`config.mk`:
```
export PLATFORM = asap7
export DESIGN_NAME = composite_timing_gen
export DESIGN_NICKNAME = d
export VERILOG_FILES = /design/src/rtl/composite_timing_gen.sv
export SDC_FILE = /design/constraint.sdc
export NUM_CORES = 1
export LEC_CHECK = 0
export ABC_CLOCK_PERIOD_IN_PS = 300
export BUFFER_PORTS_ARGS = -buffer_cell BUFx2_ASAP7_75t_R
export CORE_MARGIN = 2
export CORE_UTILIZATION = 62
export CORNER = BC
export CTS_BUF_LIST = BUFx8_ASAP7_75t_R
export DETAILED_ROUTE_END_ITERATION = 16
export PLACE_DENSITY = 0.93
export SYNTH_ARGS = -nofsm -noshare
export SYNTH_HDL_FRONTEND = slang
export SYNTH_SLANG_ARGS = --single-unit
```
`constraint.sdc`:
```
# times in ps, capacitances in fF
create_clock -name clk -period 300 [get_ports clk]
set_clock_uncertainty 5 [all_clocks]
set_input_delay 15 -clock clk [delete_from_list [all_inputs] [get_ports clk]]
set_output_delay 15 -clock clk [all_outputs]
set_load 1 [all_outputs]
```
`src/rtl/composite_timing_gen.sv`:
```
// Composite video timing generator driving a two-resistor DAC.
//
// Walks an h counter (0..LINE_CYCLES-1) and a line counter (0..LINES-1), requests pixels from an
// external source during the active window and produces sync/black/grey/white levels on
// {output_450ohm, output_900ohm} = 00 sync, 01 black, 10 grey, 11 white.
//
// Pipeline: counters -> stage 1 (pixel_req/pixel_x/pixel_y, level decode) -> stage 2 (DAC,
// frame_start). DAC and frame_start therefore lag the counters by exactly two clocks; pixel_data
// is sampled on the clock after pixel_req and merged in at stage 2.
//
// Optional feature: define VSYNC_SERRATION_EN to split each vsync line into two serrated
// half-lines.
//
// Ports:
//   clk            rising-edge clock
//   reset_n        synchronous active-low reset (priority over enable)
//   enable         run the timing when high; low holds counters at 0 and the DAC at black
//   pixel_data     level of the requested pixel, valid the clock after pixel_req
//   pixel_req      one-cycle request for the pixel at (pixel_x, pixel_y)
//   pixel_x/y      coordinates of the requested pixel
//   output_450ohm  DAC MSB
//   output_900ohm  DAC LSB
//   frame_start    one-cycle marker on the first output clock of line 0, h 0
module composite_timing_gen #(
  parameter int unsigned LINE_CYCLES       = 1716,
  parameter int unsigned HSYNC_CYCLES      = 127,
  parameter int unsigned ACTIVE_START      = 300,
  parameter int unsigned PIXELS            = 256,
  parameter int unsigned PIXEL_DIV         = 5,
  parameter int unsigned LINES             = 262,
  parameter int unsigned ACTIVE_LINE_START = 20,
  parameter int unsigned ACTIVE_LINES      = 224,
  parameter int unsigned VSYNC_START       = 247,
  parameter int unsigned VSYNC_LINES       = 3,
  localparam int unsigned XW = (PIXELS > 1) ? $clog2(PIXELS) : 1,
  localparam int unsigned YW = (ACTIVE_LINES > 1) ? $clog2(ACTIVE_LINES) : 1
) (
  input  logic          clk,
  input  logic          reset_n,
  input  logic          enable,
  input  logic [1:0]    pixel_data,
  output logic          pixel_req,
  output logic [XW-1:0] pixel_x,
  output logic [YW-1:0] pixel_y,
  output logic          output_450ohm,
  output logic          output_900ohm,
  output logic          frame_start
);

  localparam int unsigned HW = $clog2(LINE_CYCLES + 1);
  localparam int unsigned LW = $clog2(LINES + 1);
  localparam int unsigned DW = (PIXEL_DIV > 1) ? $clog2(PIXEL_DIV) : 1;
  localparam int unsigned ACTIVE_END = ACTIVE_START + PIXELS * PIXEL_DIV;

  localparam logic [1:0] LvlSync  = 2'b00;
  localparam logic [1:0] LvlBlack = 2'b01;

  // Elaboration-time parameter checks.
  if (PIXEL_DIV == 0) begin : g_bad_div
    $error("PIXEL_DIV must be at least 1");
  end
  if (ACTIVE_END > LINE_CYCLES) begin : g_bad_hwin
    $error("active window extends past the end of the line");
  end
  if (HSYNC_CYCLES >= ACTIVE_START) begin : g_bad_hsync
    $error("HSYNC_CYCLES must be below ACTIVE_START");
  end
  if (ACTIVE_LINE_START + ACTIVE_LINES > LINES) begin : g_bad_awin
    $error("active line window exceeds LINES");
  end
  if (VSYNC_START + VSYNC_LINES > LINES) begin : g_bad_vwin
    $error("vsync line window exceeds LINES");
  end
`ifdef VSYNC_SERRATION_EN
  if (LINE_CYCLES % 2 != 0) begin : g_bad_half
    $error("VSYNC_SERRATION_EN requires an even LINE_CYCLES");
  end
`endif

  // Counters
  logic [HW-1:0] h_q, h_d;
  logic [LW-1:0] line_q, line_d;
  logic [DW-1:0] div_q, div_d;
  logic [XW-1:0] px_q, px_d;
  // Stage 1
  logic          req_q, req_d;
  logic [XW-1:0] x_q, x_d;
  logic [YW-1:0] y_q, y_d;
  logic [1:0]    s1_level_q, s1_level_d;
  logic          s1_first_q, s1_first_d;
  logic          s1_hold_q, s1_hold_d;
  logic          s1_frame_q, s1_frame_d;
  // Stage 2
  logic [1:0]    dac_q, dac_d;
  logic [1:0]    pix_q, pix_d;
  logic          frame_q, frame_d;

  logic       run;
  logic       h_wrap, in_win, vs_line, act_line;
  logic [1:0] pix_level;
`ifdef VSYNC_SERRATION_EN
  logic [HW-1:0] hh;
`endif

  assign run      = reset_n & enable;
  assign h_wrap   = (h_q == HW'(LINE_CYCLES - 1));
  assign in_win   = (h_q >= HW'(ACTIVE_START)) && (h_q < HW'(ACTIVE_END));
  assign vs_line  = (line_q >= LW'(VSYNC_START)) && (line_q < LW'(VSYNC_START + VSYNC_LINES));
  assign act_line = (line_q >= LW'(ACTIVE_LINE_START)) &&
                    (line_q < LW'(ACTIVE_LINE_START + ACTIVE_LINES));
  // Active video never drives sync: a zero pixel becomes black.
  assign pix_level = (pixel_data == 2'b00) ? LvlBlack : pixel_data;

  // Counter next state
  always_comb begin
    h_d    = '0;
    line_d = '0;
    div_d  = '0;
    px_d   = '0;
    if (run) begin
      h_d    = h_wrap ? '0 : h_q + 1'b1;
      line_d = line_q;
      div_d  = div_q;
      px_d   = px_q;
      if (h_wrap) begin
        line_d = (line_q == LW'(LINES - 1)) ? '0 : line_q + 1'b1;
        div_d  = '0;
        px_d   = '0;
      end else if (in_win) begin
        if (div_q == DW'(PIXEL_DIV - 1)) begin
          div_d = '0;
          px_d  = px_q + 1'b1;
        end else begin
          div_d = div_q + 1'b1;
        end
      end
    end
  end

  // Stage 1: decode the level for the current counter position
  always_comb begin
    s1_level_d = LvlBlack;
    s1_first_d = 1'b0;
    s1_hold_d  = 1'b0;
    s1_frame_d = 1'b0;
    req_d      = 1'b0;
    x_d        = x_q;
    y_d        = y_q;
`ifdef VSYNC_SERRATION_EN
    hh = (h_q >= HW'(LINE_CYCLES / 2)) ? h_q - HW'(LINE_CYCLES / 2) : h_q;
`endif
    if (!run) begin
      x_d = '0;
      y_d = '0;
    end else begin
      s1_frame_d = (h_q == '0) && (line_q == '0);
      if (vs_line) begin
`ifdef VSYNC_SERRATION_EN
        s1_level_d = (hh < HW'(LINE_CYCLES / 2 - HSYNC_CYCLES)) ? LvlSync : LvlBlack;
`else
        s1_level_d = (h_q < HW'(LINE_CYCLES - HSYNC_CYCLES)) ? LvlSync : LvlBlack;
`endif
      end else if (act_line && in_win) begin
        s1_first_d = (div_q == '0);
        s1_hold_d  = (div_q != '0);
        req_d      = (div_q == '0);
        if (div_q == '0) begin
          x_d = px_q;
          y_d = YW'(line_q - LW'(ACTIVE_LINE_START));
        end
      end else begin
        s1_level_d = (h_q < HW'(HSYNC_CYCLES)) ? LvlSync : LvlBlack;
      end
    end
  end

  // Stage 2: merge the sampled pixel level; enable/reset force black at once
  always_comb begin
    dac_d   = LvlBlack;
    pix_d   = pix_q;
    frame_d = 1'b0;
    if (run) begin
      frame_d = s1_frame_q;
      if (s1_first_q) begin
        dac_d = pix_level;
        pix_d = pix_level;
      end else if (s1_hold_q) begin
        dac_d = pix_q;
      end else begin
        dac_d = s1_level_q;
      end
    end
  end

  always_ff @(posedge clk) begin
    if (!reset_n) begin
      h_q        <= '0;
      line_q     <= '0;
      div_q      <= '0;
      px_q       <= '0;
      req_q      <= 1'b0;
      x_q        <= '0;
      y_q        <= '0;
      s1_level_q <= LvlBlack;
      s1_first_q <= 1'b0;
      s1_hold_q  <= 1'b0;
      s1_frame_q <= 1'b0;
      dac_q      <= LvlBlack;
      pix_q      <= LvlBlack;
      frame_q    <= 1'b0;
    end else begin
      h_q        <= h_d;
      line_q     <= line_d;
      div_q      <= div_d;
      px_q       <= px_d;
      req_q      <= req_d;
      x_q        <= x_d;
      y_q        <= y_d;
      s1_level_q <= s1_level_d;
      s1_first_q <= s1_first_d;
      s1_hold_q  <= s1_hold_d;
      s1_frame_q <= s1_frame_d;
      dac_q      <= dac_d;
      pix_q      <= pix_d;
      frame_q    <= frame_d;
    end
  end

  assign pixel_req     = req_q;
  assign pixel_x       = x_q;
  assign pixel_y       = y_q;
  assign output_450ohm = dac_q[1];
  assign output_900ohm = dac_q[0];
  assign frame_start   = frame_q;

endmodule
```
Word-level counts from Yosys, hierarchy flattened
Cells that the tools add are included.
{"block": "word_totals", "latchBits": 0, "out_inout_bits": 20, "elab_cells": 59, "ram_bits": 0, "rom_bits": 0, "memories": 0, "register_bits": 57}
{"block": "classes", "mux": 9, "n_reduce_logical": 16, "shifts": 0, "add_sub_neg": 5, "n_mul": 0, "n_eq_ne": 3, "n_lt_le_gt_ge": 8, "bitwise_logic": 5, "div": 0}
{"op": "$lt A11 B11 Y1 const B", "count": 2}
{"op": "$lt A9 B8 Y1 const B", "count": 2}
{"op": "$add A11 B1 Y11 const B", "count": 1}
{"op": "$eq A11 B11 Y1 const B", "count": 1}
{"op": "$ge A11 B9 Y1 const B", "count": 1}
{"op": "$logic_not A11 Y1", "count": 1}
{"op": "$lt A11 B7 Y1 const B", "count": 1}
{"op": "$add A9 B1 Y9 const B", "count": 1}
{"op": "$eq A9 B9 Y1 const B", "count": 1}
{"op": "$ge A9 B5 Y1 const B", "count": 1}
{"op": "$ge A9 B8 Y1 const B", "count": 1}
{"op": "$logic_not A9 Y1", "count": 1}
{"op": "$mux W9", "count": 1}
{"op": "$add A8 B1 Y8 const B", "count": 1}
{"op": "$sub A8 B5 Y8 const B", "count": 1}
{"op": "$mux W2", "count": 3}
{"op": "$reduce_and A2 Y1", "count": 3}
{"op": "$logic_and A1 B1 Y1", "count": 5}
{"op": "$mux W1", "count": 4}
{"op": "$not A1 Y1", "count": 4}
{"op": "$reduce_or A4 Y1", "count": 1}
{"op": "$add A3 B1 Y3 const B", "count": 1}
{"op": "$eq A3 B3 Y1 const B", "count": 1}
{"op": "$logic_not A3 Y1", "count": 1}
{"op": "6 further kinds", "count": 6}

Depth between registers and ports, before layout
Gate-level depths: netlist (run 1).
{"block": "logic_depth", "ltp_word": 5, "depth_mapped": 8, "ltp_nobuf": 5}

Worst setup path after synthesis (run 1)
Ideal clock, no wire load.
{"block": "synth_path", "kind": "flip-flop to flip-flop", "start": "reg h_q[5]", "end": "reg line_q[5]", "setup_time_ps": 15.0, "path_buffers": 1, "required_time_ps": 280.0, "stages_incl_launch_ff": 7, "slack_ps": 72.1, "period_less_slack_ps": 227.9, "arrival_time_ps": 207.8, "path_cell_list": "DFFHQNx1 OR2x2 OR5x1 OR5x1 BUFx3 XOR2x2 AND2x2"}
{"block": "synth_via", "elab_chain_len": 1}
{"item": "from (decl)", "line": "81", "source": "logic [HW-1:0] h_q, h_d;"}
{"item": "from (signal assigned)", "line": "197", "source": "h_q <= '0;"}
{"item": "from (signal assigned)", "line": "212", "source": "h_q <= h_d;"}
{"item": "$eq A11 B11 Y1", "line": "106", "source": "assign h_wrap = (h_q == HW'(LINE_CYCLES - 1));"}
{"item": "to (signal assigned)", "line": "213", "source": "line_q <= line_d;"}
{"item": "to (decl)", "line": "82", "source": "logic [LW-1:0] line_q, line_d;"}
No other way between the ends.
A chain may end at the register's enable or synchronous reset.

Final worst setup path (run 1)
Ends and elaborated chain as after synthesis.

==> summary.md, run 1 <==
| Metric | Value |
|---|---|
| Die Wd | `roughly 12 microns` |
| Remaining Overflow, GRT | `0` |
| Number of global-route vias before repair | `between 2000 and 3000` |
| IO Pins | `25` |
| TritonCTS buffer count | `5` |
| Share of cells above drive strength 1 | `about a third` |
| Synth cell types | `31` |
| Setup_tns | `0 ps` |
| WS Path Type | `flip-flop to flip-flop` |
| Final Max Tran Viols | `0` |
| H-tree Lvls | `2` |
| Commonest non-fill, non-tap cell in the layout | `DFFHQNx1` |
| Slowest CP cell | `OR5x1` |
| Final Total Pwr | `~0.48 mW` |
| Pre-CTS setup slack | `54.84 ps` |
| M3 Routed Length | `379 microns` |
| Non-filler cells, final | `402` |
| Routed WL per cell | `1.806 microns` |
| Post-DP Area | `approximately 44 sq um` |
| Sw Share | `about 22%` |
| Clock transition at path regs | `between 15 and 20 ps` |
| Largest net degree at the start of global routing | `31` |
| Fill cells | `315` |
| Clock network fraction of design power | `37.5%` |
| Starting density of the core | `66.13%` |
| Most used cell, CP | `OR5x1` |
| Min Tclk post-route | `between 200 and 250 ps` |
| Nets@finish | `348` |
| R2r worst-path depth | `5` |
| Worst Max-Slew Pin Slew | `82.03 ps` |
| Clock Latency Late Sink | `39 ps` |
| Area Overhead vs Synth | `7.181%` |
| Hold EP | `h_q[0]` |
| Max FO, Critical Path | `8` |
| Core Box Area | `63.85 sq um` |
| Postcts setup bufs | `0` |
| GP Congestion | `around 0.56` |
| Number of synthesis warnings | `1` |
| Overall routed net length | `between 700 and 800 microns` |
| Fmax | `about 4.1 GHz` |
| Int Power | `0.3699 mW` |
| Finished Core Util | `70.88%` |
| Comb power frac | `under 10%` |
| Final WS setup | `around 56 ps` |
| Post-CTS Resized | `0` |
| CP delay by family, top | `simple AND/OR/NAND/NOR gates` |
| Antenna cells | `0` |
| Input/output buffers | `24` |
| ANT nets after route | `0` |
| Period utilization | `between 80% and 90%` |
| # DRC | `0` |
| Die H | `12.25 microns` |
| Arrival @ worst endpoint | `270 ps` |
| Final setup viols | `0` |
| Synthesized Nets | `332` |
| Status | `finished, final reports clean` |
| Rel. slew slack | `74.37%` |
| DR vias | `2945` |
| Net Sw Power | `~0.11 mW` |
| Post-route design area | `45.26 sq um` |
| Hold Path Class | `input pin to flip-flop` |
| Via density | `~7.3` |
| Post-Syn Instances | `327` |
| RSZ-0062 raised after global routing | `false` |
| TritonCTS clock tree | `built` |
| First-pass GRT wire length | `1196 microns` |
| Static Leak | `29.50 nW` |
| Wire length on M2 | `269 microns` |
| Seq pwr share | `59.5%` |
| Slowest stage delay, CP | `between 50 and 60 ps` |
| Iteration-0 DRC Markers | `between 100 and 150` |
| Maxcap violations | `0` |
| CP Launch Type | `flip-flop` |
| Most frequent cells in the layout | `DFFHQNx1 (56), INVx1 (41), AND3x1 (30), BUFx2 (28), AO21x1 (23)` |
| Post-synthesis cell area | `42.22 sq um` |
| Drt first pass iters | `3` |
| Dpl cells | `390` |
| Seq cells post-synth | `56` |
| GRT Util Overall | `5.883%` |
| Power per Cell Area | `10530 mW/mm^2` |
| CP required | `326 ps` |
| Site Rows | `29` |
| Hold Crit Start | `enable` |
| TritonCTS Sinks | `56` |
| CTS Root Cell | `BUFx8` |
| R2R Setup Slk | `56 ps` |
| DP HPWL | `roughly 520 microns` |
| CP Cell Sequence | `OR2x2 > OR5x1 > OR5x1 > XOR2x2 > AND2x2` |
| Post-CTS Hold Buffers | `4` |
| Fin Hold WS | `about 2 ps` |
| Post-synthesis sequential area ratio | `38.67%` |
| CP endpoint kind | `flip-flop` |
| Avg Inst Size Synth | `0.1291 sq um` |
| CTS max path bufs | `2` |
| CP bufs+invs | `0` |
| Fin. Hold Viols | `0` |
| RR Startpoint | `h_q[5]` |
| Die Area | `150.1 sq um` |
| M4 routed WL | `around 57 microns` |
| Hold-critical path depth | `3` |
| Worst vdd ir | `approximately 3.3 mV` |
| Reg2reg end | `line_q[5]` |
## how the worst max path moves through the flow
stage                     slack [ps]   endpoint  cells past startpoint   start
final                             56  line_q[5]                      5  h_q[5]
after global placement            59  line_q[5]                      5  h_q[5]
after CTS                         59  line_q[5]                      5  h_q[5]
after detailed placement          55  line_q[5]                      5  h_q[5]
after floorplan                   72  line_q[5]                      6  h_q[5]
after global routing              53  line_q[5]                      5  h_q[5]
## synth_stat cells
cell / n / area, sq um
AND2x2: 14 / 1.225
AND3x1: 30 / 2.624
AND3x2: 1 / 0.1021
AND4x1: 10 / 1.021
AND5x1: 4 / 0.4666
AO21x1: 23 / 2.012
AO21x2: 1 / 0.1021
AO31x2: 6 / 1.400
AOI211x1: 2 / 0.3499
AOI21x1: 7 / 0.8165
BUFx12f: 1 / 0.2624
BUFx2: 12 / 0.8748
BUFx3: 6 / 0.5249
BUFx4f: 1 / 0.1166
BUFx6f: 3 / 0.4374
DFFHQNx1: 56 / 16.33
INVx1: 40 / 1.750
NAND2x1: 13 / 1.137
NAND2x2: 1 / 0.1458
NOR2x1: 7 / 0.6124
OA211x2: 19 / 2.216
OA21x2: 12 / 1.225
OA31x2: 1 / 0.2187
OAI21x1: 11 / 1.283
OR2x2: 8 / 0.6998
OR3x1: 13 / 1.137
OR3x2: 1 / 0.1021
OR4x1: 11 / 1.123
OR5x1: 4 / 0.4666
XNOR2x2: 5 / 0.8019
XOR2x2: 4 / 0.6415
## layer usage
metal | track usage, % | part of all wire (%) | up-vias
M7 | 0 | 0 | -
M6 | 0 | 0 | 0
M5 | 1.935 | 2.8 | 0
M4 | 1.328 | 7.9 | 23
M3 | 12.27 | 52 | 161
M2 | 12.83 | 37 | 1591
M1 | - | - | 1170
## power groups by stage
stage                     clock [mW]  combinational (mW)  sequential (mW)
after global placement             0              0.0129            0.293
after detailed placement           0              0.0130            0.293
final                          0.179              0.0143            0.283
after CTS                      0.179              0.0142            0.284
after global routing           0.185              0.0150            0.283
after floorplan                    0              0.0118            0.293
## sequential cells by signal (all words and copies together), names as in the netlist
signal       count
div_q            3
pix_q            2
s1_level_q       1
h_q             11
pixel_y          8
frame_start      1
px_q             8
s1_frame_q       1
pixel_x          8
s1_hold_q        1
line_q           9
dac_q            2
s1_first_q       1
## cell type report
| type | instances | area [sq um] | share of cell area, % |
|---|---|---|---|
| clock buffers | 5 | 0.8748 | 1.933 |
| clock inverters | 3 | 0.2333 | 0.5155 |
| inverters | 40 | 1.750 | 3.866 |
| multi-input cells | 208 | 21.93 | 48.45 |
| flip-flops and latches | 56 | 16.33 | 36.08 |
| well taps | 58 | 1.691 | 3.737 |
| repair buffers | 32 | 2.449 | 5.412 |
## worst min-delay path: stages
cell and delay, ps:
BUFx2 10, BUFx2 16, AND3x1 15
## cell families (layout without fill, tap and decap cells)
| group | after synthesis | in the layout | synth area share (%) |
|---|---|---|---|
| flip-flops | 56 | 56 | 38.67 |
| buffers and inverters | 63 | 80 | 9.392 |
| AND/OR/NAND/NOR | 117 | 117 | 25.73 |
| AO/OA/AOI/OAI | 82 | 82 | 22.79 |
| XOR/XNOR | 9 | 9 | 3.419 |
Note: power is estimated with default switching activity, not from simulation.
==> run 2: changes to the inputs <==
- ABC_AREA: unset -> 1
- ABC_CLOCK_PERIOD_IN_PS: 300 -> 210
- CORE_UTILIZATION: 62 -> 56
- PLACE_DENSITY: 0.93 -> 0.88
- clock period: 300 -> 210 ps (I/O delays scaled with it)
==> summary.md, run 2 <==
| Metric | Value |
|---|---|
| TritonCTS buffer count | `5 (unchanged)` |
| Drt first pass iters | `4 (+1)` |
| Area Overhead vs Synth | `11.17%` |
| Top reg by flops | `h_q` |
| Largest net degree at the start of global routing | `19 (-39%)` |
| Slowest CP cell | `DFFHQNx1` |
| Site Rows | `34 (+17%)` |
| R2R Setup Slk | `10 ps (-46 ps)` |
| Status | `finished, final reports clean` |
| Min Tclk post-route | `199.9 ps (-43.85 ps)` |
| R2r worst-path depth | `9 (+4)` |
| CTS max path bufs | `2 (unchanged)` |
| Final Total Pwr | `0.7042 mW (+48%)` |
| Adder-Cell Fraction of Synth Area | `0% (unchanged)` |
| Sw Share | `21.98% (-0.41 points)` |
| Synthesized Nets | `394 (+19%)` |
| GRT Util Overall | `5.491% (-0.39 points)` |
| Number of global-route vias before repair | `3069 (+16%)` |
| Post-synth top area share | `32.76% (-5.9 points)` |
| Clock transition at path regs | `16 ps (about the same)` |
| Max reg flops | `11 (unchanged)` |
| Static Leak | `36.88 nW (+25%)` |
| Post-Syn Instances | `389 (+19%)` |
| CP required | `235 ps (-92 ps)` |
| M3 Routed Length | `416 microns (+9.8%)` |
| Remaining Overflow, GRT | `0 (unchanged)` |
| Xor/xnor share of the synthesized area | `4.212% (+0.79 points)` |
| Synth cell types | `32 (+3.2%)` |
| Largest family of logic cells by synthesized area | `simple AND/OR/NAND/NOR gates` |
| GP Congestion | `0.5693 (+1.2%)` |
| Hold Path Class | `input pin to flip-flop` |
| Hold Crit Start | `enable` |
| Commonest non-fill, non-tap cell in the layout | `INVx1` |
| Hold EP | `dac_q[1]` |
| Synth area leader | `DFFHQNx1` |
| Die H | `13.43 microns (+9.6%)` |
| CP Launch Type | `flip-flop` |
| IO Pins | `25 (unchanged)` |
| Starting density of the core | `58.13% (-8.0 points)` |
| Number of synthesis warnings | `1 (unchanged)` |
| Most frequent cell after synthesis | `INVx1` |
| Period utilization | `95.17% (+14 points)` |
| Simple-gate share of the synthesized area | `31.97% (+6.2 points)` |
| Int Power | `0.5494 mW (+49%)` |
| Core Box Area | `85.76 sq um (+34%)` |
| Final Max Tran Viols | `0 (unchanged)` |
| H-tree Lvls | `2 (unchanged)` |
| Power per Cell Area | `12710 mW/mm^2 (+21%)` |
| Seq pwr share | `57.4% (-2.1 points)` |
| WS Path Type | `flip-flop to flip-flop` |
| Routed WL per cell | `1.564 microns (-13%)` |
| CP bufs+invs | `1 (+1)` |
| Rel. slew slack | `75.67% (+1.3 points)` |
| Net Sw Power | `0.1548 mW (+45%)` |
| RR Startpoint | `h_q[3]` |
| CP endpoint kind | `flip-flop` |
| Clock Latency Late Sink | `38 ps (about the same)` |
| Ys flop type | `DFFHQNx1` |
| Reg2reg end | `h_q[9]` |
| ANT nets after route | `0 (unchanged)` |
| Most frequent cells in the layout | `INVx1 (57), DFFHQNx1 (54), AOI21x1 (44), NAND2x1 (39), BUFx2 (31)` |
| Antenna cells | `0 (unchanged)` |
| First-pass GRT wire length | `1368 microns (+14%)` |
| Nets@finish | `438 (+26%)` |
| DP HPWL | `618.6 microns (+18%)` |
| Comb power frac | `3.7% (+0.7 points)` |
| Final setup viols | `0 (unchanged)` |
| Postcts setup bufs | `0 (unchanged)` |
| Synth async-reset ratio | `0% (unchanged)` |
| Worst vdd ir | `4.842 mV (+47%)` |
| CTS Root Cell | `BUFx8` |
| DR vias | `3161 (+7.3%)` |
| Share of cells above drive strength 1 | `26.50% (-6.1 points)` |
| Avg Inst Size Synth | `0.1281 sq um (-0.76%)` |
| # DRC | `0 (unchanged)` |
| CP Cell Sequence | `BUFx3 > NOR2x1 > AND2x2 > NAND2x1 > NOR2x1 > NAND2x1 > NOR2x1 > XOR2x2 > NOR2x1` |
| RSZ-0062 raised after global routing | `false` |
| Compound-cell area share of the yosys netlist | `19.36% (-3.4 points)` |
| Worst Max-Slew Pin Slew | `77.84 ps (-4.185 ps)` |
| Top cells by area, synth | `DFFHQNx1 (33%), AOI21x1 (10%), NAND2x1 (6.8%)` |
| Iteration-0 DRC Markers | `69 (-41%)` |
| Fmax | `5.004 GHz (+22%)` |
| CP delay by family, top | `simple AND/OR/NAND/NOR gates` |
| TritonCTS Sinks | `56 (unchanged)` |
| Overall routed net length | `785 microns (+8.1%)` |
| Die Area | `180.5 sq um (+20%)` |
| Clock network fraction of design power | `38.9% (+1.4 points)` |
| Fill cells | `402 (+28%)` |
| Input/output buffers | `24 (unchanged)` |
| Post-synthesis sequential area ratio | `32.76% (-5.9 points)` |
| Die Wd | `13.43 microns (+9.6%)` |
| Hold-critical path depth | `4 (+1)` |
| Setup_tns | `0 ps (unchanged)` |
| Post-synthesis cell area | `49.85 sq um (+18%)` |
| Wire length on M2 | `294 microns (+9.3%)` |
| TritonCTS clock tree | `built` |
| Top post-synthesis cells by count | `INVx1 (57), DFFHQNx1 (56), AOI21x1 (44)` |
| Regs by FF count | `h_q: 11 flops, line_q: 9 flops` |
| Fin. Hold Viols | `0 (unchanged)` |
| Via density | `6.297 (-14%)` |
| Most used cell, CP | `NOR2x1` |
| Arrival @ worst endpoint | `224 ps (-46 ps)` |
| Max FO, Critical Path | `4 (-4)` |
| Seq cells post-synth | `56 (unchanged)` |
| Maxcap violations | `0 (unchanged)` |
| M4 routed WL | `58 microns (+1.8%)` |
| Slowest stage delay, CP | `48 ps (-9 ps)` |
-- run 2: changes by cell type after synthesis, moves of 17 or more --
| cell | previous run | this run |
|---|---|---|
| OAI21x1 | 11 | 28 |
| NOR2x1 | 7 | 25 |
| AOI21x1 | 7 | 44 |
| OA211x2 | 19 | 0 |
| NAND2x1 | 13 | 39 |
| NAND3x1 | 0 | 19 |
| INVx1 | 40 | 57 |
-- run 2: worst max-delay path by stage --
stage	from	to	slack (ps)	cells past startpoint
final	h_q[3]	h_q[9]	10	9
after global routing	h_q[3]	h_q[9]	1	9
after CTS	h_q[10]	px_q[7]	2	9
after detailed placement	h_q[10]	px_q[7]	3	9
after global placement	h_q[10]	px_q[7]	6	9
after floorplan	h_q[2]	h_q[9]	19	8
-- run 2: power groups by stage --
stage | logic (mW) | registers (mW) | clock network [mW]
CTS | 0.0264 | 0.404 | 0.276
finish | 0.0263 | 0.404 | 0.274
floorplan | 0.0180 | 0.418 | 0
detailed placement | 0.0244 | 0.418 | 0
global route | 0.0277 | 0.404 | 0.288
global placement | 0.0243 | 0.418 | 0
-- run 2: kinds of logic after synthesis --
group,Yosys count
buf+inv,87
compound gates,84
simple gates,149
flops,56
xor+xnor,13
-- run 2: per-stage QoR --
stage	utilization (%)	cell area, sq um	std cells	setup slack (ps)	hold slack [ps]
6_report	64.62	55.42	502	10.14	1.739
5_1_grt	64.62	55.42	502	1.173	2.725
4_1_cts	64.40	55.23	501	1.777	1.797
3_5_place_dp	62.38	53.49	486	3.102	24.19
3_3_place_gp	62.38	53.49	486	6.103	23.69
2_1_floorplan	-	49.85	389	18.67	8.344
-- run 2: timing repair --
action                                  4_1_cts  5_1_grt
gates resized for setup                       0        2
endpoints found under the setup margin        0        7
endpoints found under the hold margin         3        0
hold buffers                                  7        0
-- run 2: cell type report --
| cell class | instances | area, sq um | share of cell area (%) |
|---|---|---|---|
| Multi-Input combinational cell | 247 | 27.85 | 50.25 |
| Clock inverter | 2 | 0.1750 | 0.3157 |
| Tap cell | 68 | 1.983 | 3.578 |
| Sequential cell | 56 | 16.36 | 29.52 |
| Inverter | 65 | 3.033 | 5.472 |
| Clock buffer | 6 | 1.050 | 1.894 |
| Timing Repair Buffer | 58 | 4.972 | 8.971 |
-- run 2: worst reg2reg max path, stage delays in order, from the launching register on --
cell	delay, ps
DFFHQNx1	48
BUFx3	21
NOR2x1	12
AND2x2	19
NAND2x1	11
NOR2x1	13
NAND2x1	16
NOR2x1	16
XOR2x2	23
NOR2x1	7
-- run 2: metal layers --
layer	track usage, %	part of all wire (%)
M7	0	0
M6	0	0
M5	1.214	1.9
M4	1.229	7.4
M3	11.89	53
M2	12.02	37
==> run 3: changes to the inputs <==
- ABC_CLOCK_PERIOD_IN_PS: 210 -> 260
- CORE_UTILIZATION: 56 -> 67
- PLACE_DENSITY: 0.88 -> 0.95
- clock period: 210 -> 260 ps (I/O delays scaled with it)
==> summary.md, run 3 (synthesized netlist as in run 2, its figures left out) <==
| Metric | Value |
|---|---|
| Status | `finished, final reports clean` |
| Fmax | `4.348 GHz (-13%)` |
| Routed WL per cell | `1.659 microns (+6.1%)` |
| CTS max path bufs | `2 (unchanged)` |
| CP Launch Type | `flip-flop` |
| Power per Cell Area | `10660 mW/mm^2 (-16%)` |
| Share of cells above drive strength 1 | `22.52% (-4.0 points)` |
| Remaining Overflow, GRT | `0 (unchanged)` |
| Input/output buffers | `24 (unchanged)` |
| Postcts setup bufs | `0 (unchanged)` |
| Most frequent cells in the layout | `INVx1 (57), DFFHQNx1 (56), AOI21x1 (44), NAND2x1 (39), BUFx2 (31)` |
| GRT M3 Usage | `13.12% (+1.2 points)` |
| Final Total Pwr | `0.5665 mW (-20%)` |
| Final setup viols | `0 (unchanged)` |
| Core Box Area | `71.41 sq um (-17%)` |
| Iteration-0 DRC Markers | `107 (+55%)` |
| Max reg flops | `11 (unchanged)` |
| Arrival @ worst endpoint | `252 ps (+27 ps)` |
| # DRC | `0 (unchanged)` |
| DR vias | `3155 (-0.19%)` |
| Finished Core Util | `74.42% (+9.8 points)` |
| R2r worst-path depth | `7 (-2)` |
| M3 Routed Length | `414 microns (-0.48%)` |
| Hold Crit Start | `enable` |
| Antenna cells | `0 (unchanged)` |
| TritonCTS clock tree | `built` |
| Clock Latency Late Sink | `40 ps (+2 ps)` |
| Fin. Hold Viols | `0 (unchanged)` |
| Min Tclk post-route | `230.0 ps (+30.13 ps)` |
| Hold Path Class | `input pin to flip-flop` |
| Overall routed net length | `788 microns (+0.38%)` |
| Starting density of the core | `69.80% (+12 points)` |
| CP required | `282 ps (+47 ps)` |
| GRT Util Overall | `6.132% (+0.64 points)` |
| IO Pins | `25 (unchanged)` |
| Maxcap violations | `0 (unchanged)` |
| Nets@finish | `417 (-4.8%)` |
| Die Wd | `12.63 microns (-6.0%)` |
| H-tree Lvls | `2 (unchanged)` |
| Static Leak | `32.99 nW (-11%)` |
| RR Startpoint | `h_q[9]` |
| Max FO, Critical Path | `11 (+7)` |
| Period utilization | `88.46% (-6.7 points)` |
| DP HPWL | `608 microns (-1.7%)` |
| Grt M4 use | `1.300% (+0.071 points)` |
| Number of global-route vias before repair | `2997 (-2.3%)` |
| Fill cells | `298 (-26%)` |
| Worst vdd ir | `3.444 mV (-29%)` |
| Setup_tns | `0 ps (unchanged)` |
| Site Rows | `31 (-8.8%)` |
| Drt first pass iters | `2 (-2)` |
| R2R Setup Slk | `30 ps (+20 ps)` |
| Reg2reg end | `px_q[7]` |
| Wire length on M2 | `307 microns (+4.4%)` |
| Area Overhead vs Synth | `6.610%` |
| WS Path Type | `flip-flop to flip-flop` |
| Clock transition at path regs | `19 ps (+3 ps)` |
| First-pass GRT wire length | `1345 microns (-1.7%)` |
| Commonest non-fill, non-tap cell in the layout | `INVx1` |
| Hold-critical path depth | `3 (-1)` |
| Top reg by flops | `h_q` |
| Largest net degree at the start of global routing | `20 (+1)` |
| Die Area | `159.4 sq um (-12%)` |
| Final Max Tran Viols | `0 (unchanged)` |
| CP endpoint kind | `flip-flop` |
| Die H | `12.63 microns (-6.0%)` |
| ANT nets after route | `0 (unchanged)` |
| CTS Root Cell | `BUFx8` |
| GP Congestion | `0.5501 (-3.4%)` |
| Hold EP | `line_q[0]` |
| Fin Hold WS | `4.008 ps (+2.269 ps)` |
| Rel. slew slack | `69.15% (-6.5 points)` |
| Gr busiest metal | `M2` |
| TritonCTS Sinks | `56 (unchanged)` |
| TritonCTS buffer count | `5 (unchanged)` |
| RSZ-0062 raised after global routing | `false` |
| Worst Max-Slew Pin Slew | `98.72 ps (+20.88 ps)` |
| Regs by FF count | `h_q: 11 flops, line_q: 9 flops` |
| M2 global-route usage | `13.55% (+1.5 points)` |
| M4 routed WL | `53 microns (-8.6%)` |
| Via density | `6.642 (+5.5%)` |
==> run 3: worst max-delay path: stages (launching register included) <==
cell	delay (ps)
DFFHQNx1	61
NOR2x1	16
AND3x1	16
NAND2x1	9
NOR2x1	26
NOR2x1	17
INVx1	43
AOI21x1	20
==> run 3: worst max-delay path by stage <==
stage	from	endpoint	slack, ps	cells past startpoint
2_1_floorplan	h_q[2]	h_q[9]	69	8
3_3_place_gp	h_q[9]	px_q[0]	30	7
3_5_place_dp	h_q[9]	px_q[0]	28	7
4_1_cts	h_q[9]	px_q[1]	30	7
5_1_grt	h_q[9]	px_q[4]	19	7
6_report	h_q[9]	px_q[7]	30	7
==> run 3: metal layers <==
layer  share of wire (%)  up-vias
M7                     0        -
M3                    53      135
M5                   1.5        0
M1                     -     1284
M6                     0        0
M2                    39     1718
M4                   6.7       18
==> run 3: cell type report <==
| class | count | area [sq um] | share of cell area [%] |
|---|---|---|---|
| Clock buffer | 5 | 0.8748 | 1.646 |
| Multi-Input combinational cell | 246 | 27.69 | 52.10 |
| Sequential cell | 56 | 16.33 | 30.73 |
| Tap cell | 62 | 1.808 | 3.402 |
| Clock inverter | 3 | 0.5395 | 1.015 |
| Inverter | 65 | 3.033 | 5.706 |
| Timing Repair Buffer | 38 | 2.872 | 5.405 |
==> run 3: stage by stage <==
stage	instances	instance area, sq um	setup WS, ps
finish	475	53.14	30.01
global route	475	53.14	19.45
CTS	475	53.14	30.04
detailed placement	460	51.22	27.74
global placement	460	51.22	30.32
floorplan	389	49.85	68.67
==> run 3: timing repair <==
item,4_1_cts,5_1_grt
hold endpoints to repair,3,0
gates resized for setup,0,0
hold buffers,7,0
==> run 3: where the power goes <==
group | internal (mW) | switching [mW]
logic | 0.00715 | 0.0129
clock network | 0.0982 | 0.122
registers | 0.325 | 0.000938
